===== src/rtl/aesl_deadlock_param_monitor.sv =====
// aesl_deadlock_param_monitor
//
// Deadlock monitor for one HLS dataflow/pipeline instance. Per-channel AXIS
// block signals and per-sub-instance block/idle signals are reduced to a raw
// "stuck" condition. The block flag is raised only once that condition has
// persisted for THRESH consecutive cycles. A capture of the contributing
// sources and a cycle stamp is taken on every entry into BLOCKED.
//
// State table:
//   state     | meaning
//   S_IDLE    | raw condition absent, nothing pending
//   S_SUSPECT | raw present for fewer than THRESH cycles
//   S_BLOCKED | deadlock flagged, capture frozen
//
// Ports:
//   clock            in   clock
//   reset            in   synchronous, active-high reset
//   axis_block_sigs  in   [N_AXIS] per-channel blocked indication
//   inst_idle_sigs   in   [N_INST] per-sub-instance idle (idle never contributes)
//   inst_block_sigs  in   [N_INST] per-sub-instance blocked indication
//   clear            in   synchronous clear of flag and capture
//   block            out  deadlock flag (high in BLOCKED only)
//   report           out  one-cycle pulse on entry to BLOCKED
//   block_src        out  [N_INST+N_AXIS] captured contributors {inst, axis}
//   block_cycle      out  [CNT_W] cycle stamp at BLOCKED entry
module aesl_deadlock_param_monitor #(
  parameter int                N_AXIS    = 4,
  parameter int                N_INST    = 4,
  parameter logic [N_AXIS-1:0] AXIS_MASK = {N_AXIS{1'b1}},
  parameter logic [N_INST-1:0] PAR_MASK  = '0,
  parameter int                THRESH    = 1,
  parameter bit                STICKY    = 1'b1,
  parameter int                CNT_W     = 32
) (
  input  logic                     clock,
  input  logic                     reset,
  input  logic [N_AXIS-1:0]        axis_block_sigs,
  input  logic [N_INST-1:0]        inst_idle_sigs,
  input  logic [N_INST-1:0]        inst_block_sigs,
  input  logic                     clear,
  output logic                     block,
  output logic                     report,
  output logic [N_INST+N_AXIS-1:0] block_src,
  output logic [CNT_W-1:0]         block_cycle
);

  typedef enum logic [1:0] {
    S_IDLE    = 2'd0,
    S_SUSPECT = 2'd1,
    S_BLOCKED = 2'd2
  } state_t;

  localparam logic [16:0] THRESH_L = 17'(THRESH);

  state_t                     state, state_nx;
  logic [15:0]                persist, persist_nx, persist_inc;
  logic [16:0]                persist_p1;
  logic [CNT_W-1:0]           cycle_cnt;
  logic [N_AXIS-1:0]          axis_hit;
  logic [N_INST-1:0]          single_hit;
  logic                       par_all;
  logic                       raw;
  logic [N_INST+N_AXIS-1:0]   src_now;
  logic                       enter_blk;

  // Raw stuck condition: purely combinational from the inputs.
  always_comb begin
    axis_hit   = axis_block_sigs & AXIS_MASK;
    // Parallel-group members only count as a whole group, never singly.
    single_hit = inst_block_sigs & ~PAR_MASK & ~inst_idle_sigs;
    par_all    = (PAR_MASK != '0) && ((inst_block_sigs & PAR_MASK) == PAR_MASK);
    raw        = (|axis_hit) || (|single_hit) || par_all;
    src_now    = {single_hit | (par_all ? PAR_MASK : '0), axis_hit};
  end

  // 17-bit sum so the compare against THRESH cannot overflow.
  assign persist_p1  = {1'b0, persist} + 17'd1;
  assign persist_inc = (persist == 16'hFFFF) ? persist : persist_p1[15:0];

  always_comb begin
    state_nx   = state;
    persist_nx = raw ? persist_inc : 16'd0;
    case (state)
      S_IDLE: begin
        if (raw) begin
          state_nx = (THRESH_L == 17'd1) ? S_BLOCKED : S_SUSPECT;
        end
      end
      S_SUSPECT: begin
        if (!raw) begin
          state_nx = S_IDLE;
        end else if (persist_p1 == THRESH_L) begin
          state_nx = S_BLOCKED;
        end
      end
      S_BLOCKED: begin
        if (!STICKY && !raw) begin
          state_nx = S_IDLE;
        end
      end
      default: state_nx = S_IDLE;
    endcase
    // clear wins over raw on the same edge; raw is looked at again next edge.
    if (clear) begin
      state_nx   = S_IDLE;
      persist_nx = 16'd0;
    end
    enter_blk = (state_nx == S_BLOCKED) && (state != S_BLOCKED);
  end

  always_ff @(posedge clock) begin
    if (reset) begin
      state       <= S_IDLE;
      persist     <= 16'd0;
      cycle_cnt   <= '0;
      report      <= 1'b0;
      block_src   <= '0;
      block_cycle <= '0;
    end else begin
      state   <= state_nx;
      persist <= persist_nx;
      report  <= enter_blk;
      if (cycle_cnt != '1) begin
        cycle_cnt <= cycle_cnt + CNT_W'(1);
      end
      if (clear) begin
        block_src   <= '0;
        block_cycle <= '0;
      end else if (enter_blk) begin
        block_src   <= src_now;
        block_cycle <= cycle_cnt;
      end
    end
  end

  assign block = (state == S_BLOCKED);

endmodule


===== config.mk =====
export PLATFORM = ihp-sg13g2
export DESIGN_NAME = aesl_deadlock_param_monitor
export DESIGN_NICKNAME = d
export VERILOG_FILES = /design/src/rtl/aesl_deadlock_param_monitor.sv
export SDC_FILE = /design/constraint.sdc
export NUM_CORES = 1
export LEC_CHECK = 0
export BUFFER_PORTS_ARGS = -buffer_cell sg13g2_buf_2
export CAP_MARGIN = 20
export CORE_MARGIN = 20
export CORE_UTILIZATION = 58
export CTS_BUF_LIST = sg13g2_buf_4 sg13g2_buf_8
export CTS_CLUSTER_SIZE = 7
export DETAILED_ROUTE_END_ITERATION = 6
export PLACE_DENSITY = 0.87
export REMOVE_ABC_BUFFERS = 1
export SLEW_MARGIN = 20
export SYNTH_ARGS = -nofsm -noshare
export SYNTH_HDL_FRONTEND = slang
export SYNTH_SLANG_ARGS = --single-unit

===== constraint.sdc =====
create_clock -name clock -period 1.8 [get_ports clock]
set_input_delay 0.36 -clock clock [delete_from_list [all_inputs] [get_ports clock]]
set_output_delay 0.36 -clock clock [all_outputs]
set_load 0.03 [all_outputs]

==> impl_results.md, run 1 <==
* Status: finished with violations
* Failing checks: fanout limit
* Tmin final at 1.68 ns
* Sequential power share at 67.2%
* Reg2Reg Depth at 7
* Seq cells post-synth at 91
* Vias in the first global route at 3881
* Switching power at 606 uW
* CTS sink count at 91
* First-pass GRT wire length at 23.8 mm
* Leak Pwr at 306 nW
* Share of cells above drive strength 1 at 13.8%
* Placed instance area at 9950 sq um
* Initial DRC count at 213
* Layout area overhead at 18.5%
* Total gr overflow at 0
* Synth warn at 1
* DR vias at 3826
* Clock power frac at 28.5%
* TritonCTS buffer count at 17
* Max Cap Viol at 0
* DIE WIDTH at 163 um
* CTS tree: done
* Slew Limit Fails at 0
* DP HPWL at 11.4 mm
* Unrepaired setup endpoints after global routing: no
* WP data arrival at 1.90 ns
* Filler instances at 647
* Mean post-synth cell area at 17.6 sq um
* Core area at 14400 sq um
* Element type at the critical path start: flop
* Yosys top cell by area: dfrbpq_1
* Worst vdd ir at 7.81 mV
* Post-route cell area at 10400 sq um
* Clk_skew at 0.00430 ns
* Ports at 57
* Setup_tns at 0 ns
* Final period util at 93.2%
* Synthesized area at 8810 sq um
* Post-route DRC at 0
* First-pass DRT Iterations at 4
* Worst r2r src: persist[6]$_SDFFE_PP0N_
* Pint at 3.50 mW
* Worst-Skew Late Latency at 0.34 ns
* Hold path cells at 3
* Routed WL at 14.8 mm
* FF-to-FF End: block_cycle[14]$_SDFFE_PP0P_
* Rows at 31
* Pin count of the biggest net entering global routing at 17
* Combinational Power Share at 4.3%
* Most used flip-flop cell after synthesis: dfrbpq_1
* WL per Instance at 21.5 um
* Antenna viol nets, final at 0
* Worst setup path class: reg2reg
* Yosys top cell area share at 50.6%
* Ranking of synthesized cells by area: dfrbpq_1 51%, mux2_1 12%, and2_1 7.0%, nor2_1 4.5%, a21oi_1 2.8%
* Netlist cell types at 32
* Final nets at 698
* WL Metal2 at 7.83 mm
* H-tree depth at 4
* Sequential share of the synthesized area at 50.6%
* Max FO, Critical Path at 8
* Final GP Congestion at 0.502
* Routed Metal4 length at 511 um
* IO Port Bufs at 56
* Most frequent cell after synthesis: dfrbpq_1
* Vias per Instance at 5.58
* Root buffer cell: buf_4
* Diodes inserted at 0
* Most frequent cells after synthesis: 91 x dfrbpq_1, 68 x and2_1, 59 x mux2_1
* Tap cells at 0
* Worst slew margin at 85.4%
* Worst Setup End Kind: flop
* Max-fanout violation count at 1
* Metal4 Usage GRT at 0.138%
* Die area at 26600 sq um
* Hold Startpoint: axis_block_sigs[2]
* Hold Path Class: in2reg
* Global route hottest layer: Metal2
* Die Span Y at 163 um
* CTS clock-pin slew for the worst setup and hold paths at 0.03 ns
* Sw Ratio at 14.7%
* Finish-stage setup viols at 0
* Final Hold Vio Count at 0
* Critical Path RT at 2.02 ns
* Initial antenna violation count at 0
* Metal2 Usage GRT at 19.9%
* Hold EP: block_src[2]$_SDFFE_PP0P_
* Synth Instances at 499
* Worst Tran Pin Value at 0.366 ns
* Starting density of the core at 61.2%
* Fmax at 0.596 GHz
* Reg2reg setup slack at 0.12 ns
* Max Buffers Root-to-Sink at 2
* Metal3 WL at 6.43 mm
* Metal3 usage at 11.7%
* Power per Cell Area at 394 nW/um^2
* Gr usage total at 7.69%
## worst max-delay path by stage
stage | startpoint | endpoint | slack (ns) | depth (start not counted)
6_report | persist[6]$_SDFFE_PP0N_ | block_cycle[14]$_SDFFE_PP0P_ | 0.12 | 7
5_1_grt | persist[6]$_SDFFE_PP0N_ | block_cycle[14]$_SDFFE_PP0P_ | 0.0009 | 7
4_1_cts | persist[2]$_SDFFE_PP0N_ | block_cycle[12]$_SDFFE_PP0P_ | 0.03 | 7
3_5_place_dp | persist[2]$_SDFFE_PP0N_ | block_cycle[12]$_SDFFE_PP0P_ | 0.04 | 7
3_3_place_gp | persist[2]$_SDFFE_PP0N_ | block_cycle[12]$_SDFFE_PP0P_ | 0.13 | 7
2_1_floorplan | persist[2]$_SDFFE_PP0N_ | block_cycle[0]$_SDFFE_PP0P_ | -1.57 | 5
## layout by cell type, fill, tap and decap left out, types with 2 or more instances in the layout
cell type	instances
dfrbpq_1	91
tiehi	91
and2_1	68
buf_2	64
mux2_1	59
nor2_1	54
buf_1	44
a21oi_1	27
nor2b_1	23
inv_1	21
nor3_1	20
buf_8	17
o21ai_1	16
nand2_1	14
nand3_1	12
nand4_1	10
nor4_1	9
or3_1	6
xnor2_1	6
and4_1	5
nand2b_1	4
and3_1	4
nor4_2	3
or2_1	3
nor3_2	3
a221oi_1	2
or2_2	2
nor2_2	2
or3_2	2
buf_4	2
## metal layers
| metal | vias up | part of all wire (%) |
|---|---|---|
| Metal4 | 0 | 3.5 |
| Metal1 | 2047 | - |
| Metal2 | 1687 | 53 |
| Metal3 | 92 | 44 |
| Metal5 | - | 0 |
## critical path, stage by stage (launching register included)
cell,delay [ns]
dfrbpq_1,0.22
nand4_1,0.22
or3_1,0.22
a21o_1,0.14
a221oi_1,0.23
buf_4,0.20
buf_2,0.16
mux2_1,0.19
## logic make-up (layout without fill, tap and decap cells)
family,Yosys count,count (layout),share of synthesized area (%)
multiplexers,59,59,12.2
AO/OA/AOI/OAI,46,46,4.90
flip-flops,91,91,50.6
other,1,91,0.0824
buffers and inverters,51,148,5.34
AND/OR/NAND/NOR,245,245,25.9
XOR/XNOR,6,6,0.989
## sequential cells by signal, indices dropped and copies added, names as in the netlist
register,cells
block_src,8
report,1
state,2
block_cycle,32
cycle_cnt,32
persist,16
## timing repair
action                                  in CTS  in global routing
endpoints found under the setup margin       0                 19
hold buffers                                 0                  0
setup buffers                                0                  7
resized for setup                            0                  2
## layout make-up
| type | count | area, sq um | area share, % |
|---|---|---|---|
| clock buffers | 17 | 392 | 3.76 |
| clock inverters | 5 | 27.2 | 0.261 |
| inverters | 16 | 87.1 | 0.835 |
| multi-input cells | 356 | 3870 | 37.1 |
| flip-flops and latches | 91 | 4460 | 42.7 |
| tie cells | 91 | 660 | 6.33 |
| repair buffers | 110 | 938 | 8.99 |
## power by group through the flow
stage	combinational [mW]	sequential, mW	clock (mW)
2_1_floorplan	0.122	2.80	0
6_report	0.176	2.76	1.17
4_1_cts	0.167	2.76	1.20
3_5_place_dp	0.166	2.79	0
5_1_grt	0.192	2.76	1.27
3_3_place_gp	0.161	2.79	0
## metrics by stage
| stage | power (mW) | instances | hold slack [ns] | worst slack [ns] | utilization, % |
|---|---|---|---|---|---|
| after floorplan | 2.92 | 554 | 0.274 | -1.57 | - |
| after global placement | 2.95 | 657 | 0.290 | 0.128 | 69.1 |
| after detailed placement | 2.96 | 657 | 0.298 | 0.0367 | 69.1 |
| after CTS | 4.13 | 679 | 0.284 | 0.0279 | 72.0 |
| after global routing | 4.22 | 686 | 0.269 | 0.000859 | 72.5 |
| final | 4.11 | 686 | 0.294 | 0.122 | 72.5 |
(Power assumes the default switching activity.)
==> run 2, diff against run 1 <==
--- a/config.mk
+++ b/config.mk
@@ -7,13 +7,16 @@
 export LEC_CHECK = 0
 export BUFFER_PORTS_ARGS = -buffer_cell sg13g2_buf_2
 export CAP_MARGIN = 20
+export CELL_PAD_IN_SITES_DETAIL_PLACEMENT = 1
+export CELL_PAD_IN_SITES_GLOBAL_PLACEMENT = 1
 export CORE_MARGIN = 20
-export CORE_UTILIZATION = 58
+export CORE_UTILIZATION = 49
 export CTS_BUF_LIST = sg13g2_buf_4 sg13g2_buf_8
 export CTS_CLUSTER_SIZE = 7
 export DETAILED_ROUTE_END_ITERATION = 6
-export PLACE_DENSITY = 0.87
+export PLACE_DENSITY = 0.9
 export REMOVE_ABC_BUFFERS = 1
+export SETUP_SLACK_MARGIN = 0.1
 export SLEW_MARGIN = 20
 export SYNTH_ARGS = -nofsm -noshare
 export SYNTH_HDL_FRONTEND = slang
==> impl_results.md, run 2 (synthesis results as in run 1) <==
* Critical Path RT at 2.02 ns (about the same)
* Final core utilization at 61.2% (was 72.5%)
* Starting density of the core at 51.3% (was 61.2%)
* Crit. Startpoint: persist[4]$_SDFFE_PP0N_ (was persist[6]$_SDFFE_PP0N_)
* Status: finished with violations (unchanged)
* WL per Instance at 25.1 um (was 21.5 um)
* Clock power frac at 28.9% (was 28.5%)
* Final period util at 90.6% (was 93.2%)
* Post-route cell area at 10500 sq um (was 10400 sq um)
* Root buffer cell: buf_4 (unchanged)
* Global route hottest layer: Metal2 (unchanged)
* Rows at 34 (was 31)
* Finish-stage setup viols at 0 (unchanged)
* Clk_skew at 0.00938 ns (was 0.00430 ns)
* Failing checks: fanout limit (unchanged)
* Placed instance area at 9970 sq um (was 9950 sq um)
* Routed WL at 17.3 mm (was 14.8 mm)
* Initial antenna violation count at 0 (unchanged)
* Ports at 57 (unchanged)
* Gr usage total at 7.68% (was 7.69%)
* Hold path cells at 3 (unchanged)
* Power per Cell Area at 394 nW/um^2 (about the same)
* TritonCTS buffer count at 17 (unchanged)
* Initial DRC count at 179 (was 213)
* Metal3 usage at 11.8% (was 11.7%)
* DR vias at 3879 (was 3826)
* Hold Path Class: in2reg (unchanged)
* Crit path capture: block_cycle[2]$_SDFFE_PP0P_ (was block_cycle[14]$_SDFFE_PP0P_)
* Max Buffers Root-to-Sink at 2 (unchanged)
* Reg2reg setup slack at 0.17 ns (was 0.12 ns)
* Max FO, Critical Path at 8 (unchanged)
* CTS tree: done (unchanged)
* Worst vdd ir at 4.33 mV (was 7.81 mV)
* DP HPWL at 12.9 mm (was 11.4 mm)
* Biggest regs: block_cycle x32, cycle_cnt x32, persist x16 (unchanged)
* FF-to-FF End: block_cycle[2]$_SDFFE_PP0P_ (was block_cycle[14]$_SDFFE_PP0P_)
* Vias per Instance at 5.65 (was 5.58)
* Reg2Reg Depth at 9 (was 7)
* Leak Pwr at 391 nW (was 306 nW)
* Worst Tran Pin Value at 0.283 ns (was 0.366 ns)
* Worst-Skew Late Latency at 0.34 ns (about the same)
* Final GP Congestion at 0.577 (was 0.502)
* Core area at 17100 sq um (was 14400 sq um)
* Max-fanout violation count at 1 (unchanged)
* Diodes inserted at 0 (unchanged)
* Worst slew margin at 88.7% (was 85.4%)
* Metal2 Usage GRT at 19.9% (about the same)
* Die area at 30300 sq um (was 26600 sq um)
* CTS clock-pin slew for the worst setup and hold paths at 0.04 ns (was 0.03 ns)
* Post-route DRC at 0 (unchanged)
* First-pass GRT wire length at 27.2 mm (was 23.8 mm)
* Worst setup path class: reg2reg (unchanged)
* IO Port Bufs at 56 (unchanged)
* Antenna viol nets, final at 0 (unchanged)
* Worst Setup End Kind: flop (unchanged)
* Sw Ratio at 15.3% (was 14.7%)
* Layout area overhead at 19.1% (was 18.5%)
* Die Span Y at 174 um (was 163 um)
* Commonest non-fill, non-tap cells in the layout: 91 x dfrbpq_1, 91 x tiehi, 68 x and2_1 (unchanged)
* Fmax at 0.613 GHz (was 0.596 GHz)
* Worst r2r src: persist[4]$_SDFFE_PP0N_ (was persist[6]$_SDFFE_PP0N_)
* CTS sink count at 91 (unchanged)
* Setup_tns at 0 ns (unchanged)
* DIE WIDTH at 174 um (was 163 um)
* Slew Limit Fails at 0 (unchanged)
* Max Cap Viol at 0 (unchanged)
* Metal4 Usage GRT at 0.0297% (was 0.138%)
* Tmin final at 1.63 ns (was 1.68 ns)
* WP data arrival at 1.85 ns (was 1.90 ns)
* Total gr overflow at 0 (unchanged)
* Element type at the critical path start: flop (unchanged)
* Final nets at 698 (unchanged)
* First-pass DRT Iterations at 4 (unchanged)
* Unrepaired setup endpoints after global routing: no (unchanged)
* Sequential power share at 66.8% (was 67.2%)
* Switching power at 633 uW (was 606 uW)
* Vias in the first global route at 4133 (was 3881)
* H-tree depth at 4 (unchanged)
* Final Hold Vio Count at 0 (unchanged)
* Min Hold Slack at 0.297 ns (was 0.294 ns)
* Pin count of the biggest net entering global routing at 17 (unchanged)
* Tap cells at 0 (unchanged)
* Pint at 3.50 mW (about the same)
* Combinational Power Share at 4.3% (about the same)
* Share of cells above drive strength 1 at 14.4% (was 13.8%)
-- run 2: cell types whose count changed in the layout (fill, tap and decap cells not counted) --
cell and change:
buf_4 +4, buf_2 -2, buf_1 -4, buf_8 +2
-- run 2: layer usage --
metal	up-vias	routed length [um]
Metal2	1796	9740
Metal5	-	0
Metal3	41	7300
Metal1	2042	-
Metal4	0	213
-- run 2: power groups by stage --
stage / Sequential (mW) / Clock (mW) / Combinational (mW)
after floorplan: 2.80 / 0 / 0.122
after global placement: 2.79 / 0 / 0.162
after detailed placement: 2.79 / 0 / 0.169
after CTS: 2.76 / 1.22 / 0.173
after global routing: 2.76 / 1.29 / 0.197
final: 2.76 / 1.19 / 0.180
-- run 2: worst min path at each step --
stage | from | endpoint | slack, ns
global route | axis_block_sigs[1] | block_src[1]$_SDFFE_PP0P_ | 0.27
finish | axis_block_sigs[1] | block_src[1]$_SDFFE_PP0P_ | 0.30
floorplan | state[1]$_SDFF_PP0_ | state[0]$_SDFF_PP0_ | 0.27
CTS | axis_block_sigs[1] | block_src[1]$_SDFFE_PP0P_ | 0.28
global placement | persist[3]$_SDFFE_PP0N_ | persist[3]$_SDFFE_PP0N_ | 0.29
detailed placement | persist[3]$_SDFFE_PP0N_ | persist[3]$_SDFFE_PP0N_ | 0.31
-- run 2: critical path, cell delays in order (launching register included) --
cell      delay (ns)
dfrbpq_1        0.23
nand4_1         0.13
buf_2           0.12
or3_1           0.18
a21o_1          0.14
a221oi_1        0.14
buf_2           0.12
buf_4           0.12
buf_1           0.14
mux2_1          0.18
-- run 2: stage by stage --
| step | total power [mW] | instances | worst slack [ns] |
|---|---|---|---|
| after CTS | 4.15 | 680 | 0.105 |
| after detailed placement | 2.96 | 656 | 0.00334 |
| after global routing | 4.25 | 686 | 0.0677 |
| after global placement | 2.95 | 656 | 0.0815 |
| final | 4.14 | 686 | 0.170 |
| after floorplan | 2.92 | 554 | -1.57 |
-- run 2: layout make-up --
class,count,area (sq um)
fill,1159,6660
sequential,91,4460
multi-input combinational,356,3870
timing repair buffer,110,996
tie,91,660
clock buffer,17,392
inverter,16,87.1
clock inverter,5,27.2
-- run 2: repair_timing --
item | 4_1_cts | 5_1_grt
hold buffers | 0 | 0
setup endpoints to repair | 29 | 39
gates resized for setup | 3 | 3
gates cloned | 0 | 0
pin swaps | 3 | 4
setup buffers | 2 | 6
==> run 3, diff against run 2 <==
--- a/config.mk
+++ b/config.mk
@@ -15,6 +15,7 @@
 export CTS_CLUSTER_SIZE = 7
 export DETAILED_ROUTE_END_ITERATION = 6
 export PLACE_DENSITY = 0.9
+export RECOVER_POWER = 100
 export REMOVE_ABC_BUFFERS = 1
 export SETUP_SLACK_MARGIN = 0.1
 export SLEW_MARGIN = 20
==> impl_results.md, run 3 (synthesis results as in run 1) <==
* Gr usage total at 7.68% (unchanged)
* Rows at 34 (unchanged)
* Element type at the critical path start: flop (unchanged)
* Hold Path Class: in2reg (unchanged)
* Crit-path slowest cell: dfrbpq_1 (unchanged)
* Sequential power share at 66.8% (about the same)
* CTS tree: done (unchanged)
* Final core utilization at 60.2% (was 61.2%)
* Total gr overflow at 0 (unchanged)
* Min Hold Slack at 0.296 ns (was 0.297 ns)
* Tap cells at 0 (unchanged)
* CTS clock-pin slew for the worst setup and hold paths at 0.03 ns (was 0.04 ns)
* Final Hold Vio Count at 0 (unchanged)
* Post-Layout Cell Count at 686 (unchanged)
* Max FO, Critical Path at 8 (unchanged)
* Setup_tns at 0 ns (unchanged)
* Pin count of the biggest net entering global routing at 17 (unchanged)
* Ports at 57 (unchanged)
* Vias per Instance at 5.63 (was 5.65)
* First-pass DRT Iterations at 4 (unchanged)
* Worst-Skew Late Latency at 0.34 ns (about the same)
* DIE WIDTH at 174 um (unchanged)
* H-tree depth at 4 (unchanged)
* Unrepaired setup endpoints after global routing: no (unchanged)
* Clk_skew at 0.00924 ns (was 0.00938 ns)
* Worst setup path class: reg2reg (unchanged)
* Leak Pwr at 398 nW (was 391 nW)
* Core area at 17100 sq um (unchanged)
* IO Port Bufs at 56 (unchanged)
* Final GP Congestion at 0.577 (unchanged)
* DR vias at 3863 (was 3879)
* Largest delay share family, worst path: buffers and inverters (unchanged)
* Biggest regs: block_cycle x32, cycle_cnt x32, persist x16 (unchanged)
* Final period util at 92.5% (was 90.6%)
* Critical Path RT at 2.02 ns (about the same)
* Final nets at 698 (unchanged)
* Layout area overhead at 17.2% (was 19.1%)
* Combinational Power Share at 4.3% (about the same)
* CTS sink count at 91 (unchanged)
* Switching power at 634 uW (was 633 uW)
* Worst Tran Pin Value at 0.282 ns (was 0.283 ns)
* Max-fanout violation count at 1 (unchanged)
* Max incr delay on CP at 0.23 ns (about the same)
* Finish-stage setup viols at 0 (unchanged)
* Worst Path Buf+Inv at 4 (unchanged)
* Commonest non-fill, non-tap cells in the layout: 91 x dfrbpq_1, 91 x tiehi, 89 x buf_1 (was 91 x dfrbpq_1, 91 x tiehi, 68 x and2_1)
* Sw Ratio at 15.3% (about the same)
* Placed cells at 656 (unchanged)
* DP HPWL at 12.9 mm (unchanged)
* Crit-path cells: nand4_1 -> buf_2 -> or3_1 -> a21o_1 -> a221oi_1 -> buf_1 -> buf_4 -> buf_1 -> mux2_1 (was nand4_1 -> buf_2 -> or3_1 -> a21o_1 -> a221oi_1 -> buf_2 -> buf_4 -> buf_1 -> mux2_1)
* Vias in the first global route at 4133 (unchanged)
* Die Span Y at 174 um (unchanged)
* Pint at 3.50 mW (about the same)
* Diodes inserted at 0 (unchanged)
* WL per Instance at 25.0 um (was 25.1 um)
* TritonCTS buffer count at 17 (unchanged)
* Fmax at 0.601 GHz (was 0.613 GHz)
* Routed WL at 17.2 mm (was 17.3 mm)
* Max Buffers Root-to-Sink at 2 (unchanged)
* Failing checks: fanout limit (unchanged)
* Worst slew margin at 88.8% (was 88.7%)
* Worst vdd ir at 7.38 mV (was 4.33 mV)
* Post-route DRC at 0 (unchanged)
* First-pass GRT wire length at 27.2 mm (unchanged)
* Initial DRC count at 170 (was 179)
* Most frequent CP cell: buf_1 (was buf_2)
* Clock power frac at 28.9% (about the same)
* WP data arrival at 1.88 ns (was 1.85 ns)
* Initial antenna violation count at 0 (unchanged)
* Power per Cell Area at 401 nW/um^2 (was 394 nW/um^2)
* Worst Setup End Kind: flop (unchanged)
* Status: finished with violations (unchanged)
* Tmin final at 1.66 ns (was 1.63 ns)
* Max Cap Viol at 0 (unchanged)
* Starting density of the core at 51.3% (unchanged)
* Die area at 30300 sq um (unchanged)
* Share of cells above drive strength 1 at 6.27% (was 14.4%)
* Slew Limit Fails at 0 (unchanged)
* Root buffer cell: buf_4 (unchanged)
* Antenna viol nets, final at 0 (unchanged)
==> run 3: metrics by stage <==
step                setup WS [ns]  power [mW]  area (sq um)
floorplan                   -1.57        2.92          9080
global route               0.0312        4.25         10300
global placement           0.0815        2.95          9970
finish                      0.135        4.14         10300
CTS                         0.105        4.15         10400
detailed placement        0.00334        2.96          9970
==> run 3: final cells by class <==
| cell class | count | area (sq um) |
|---|---|---|
| fillers | 1167 | 6830 |
| flip-flops and latches | 91 | 4460 |
| multi-input cells | 356 | 3830 |
| repair buffers | 110 | 864 |
| tie cells | 91 | 660 |
| clock buffers | 17 | 392 |
| inverters | 16 | 87.1 |
| clock inverters | 5 | 27.2 |
==> run 3: layer usage <==
layer	GRT usage [%]	routed length [um]
Metal2	19.9	9660
Metal3	11.8	7270
Metal4	0.0297	248
Metal5	0	0
==> run 3: worst reg2reg max path, stage by stage, from the launching register on <==
cell,delay [ns]
dfrbpq_1,0.23
nand4_1,0.13
buf_2,0.12
or3_1,0.18
a21o_1,0.14
a221oi_1,0.14
buf_1,0.12
buf_4,0.13
buf_1,0.15
mux2_1,0.19
==> run 3: final timing paths <==
check                                        startpoint                         to  slack, ns  depth (start not counted)
worst max-delay path            persist[4]$_SDFFE_PP0N_  block_src[0]$_SDFFE_PP0P_       0.14                          9
worst min-delay path                 axis_block_sigs[1]  block_src[1]$_SDFFE_PP0P_       0.30                          3
worst max register to register  persist[4]$_SDFFE_PP0N_  block_src[0]$_SDFFE_PP0P_       0.14                          9
worst min register to register  persist[3]$_SDFFE_PP0N_    persist[3]$_SDFFE_PP0N_       0.32                          2
==> run 3: power by group through the flow <==
stage	registers (mW)	logic, mW	clock network (mW)
2_1_floorplan	2.80	0.122	0
3_3_place_gp	2.79	0.162	0
3_5_place_dp	2.79	0.169	0
4_1_cts	2.76	0.173	1.22
5_1_grt	2.76	0.195	1.29
6_report	2.76	0.177	1.20
==> run 3: repair_timing <==
| item | 4_1_cts | 5_1_grt |
|---|---|---|
| pin swaps | 3 | 4 |
| gates resized for setup | 3 | 3 |
| endpoints found under the setup margin | 29 | 39 |
| setup buffers | 2 | 6 |
| hold buffers | 0 | 0 |
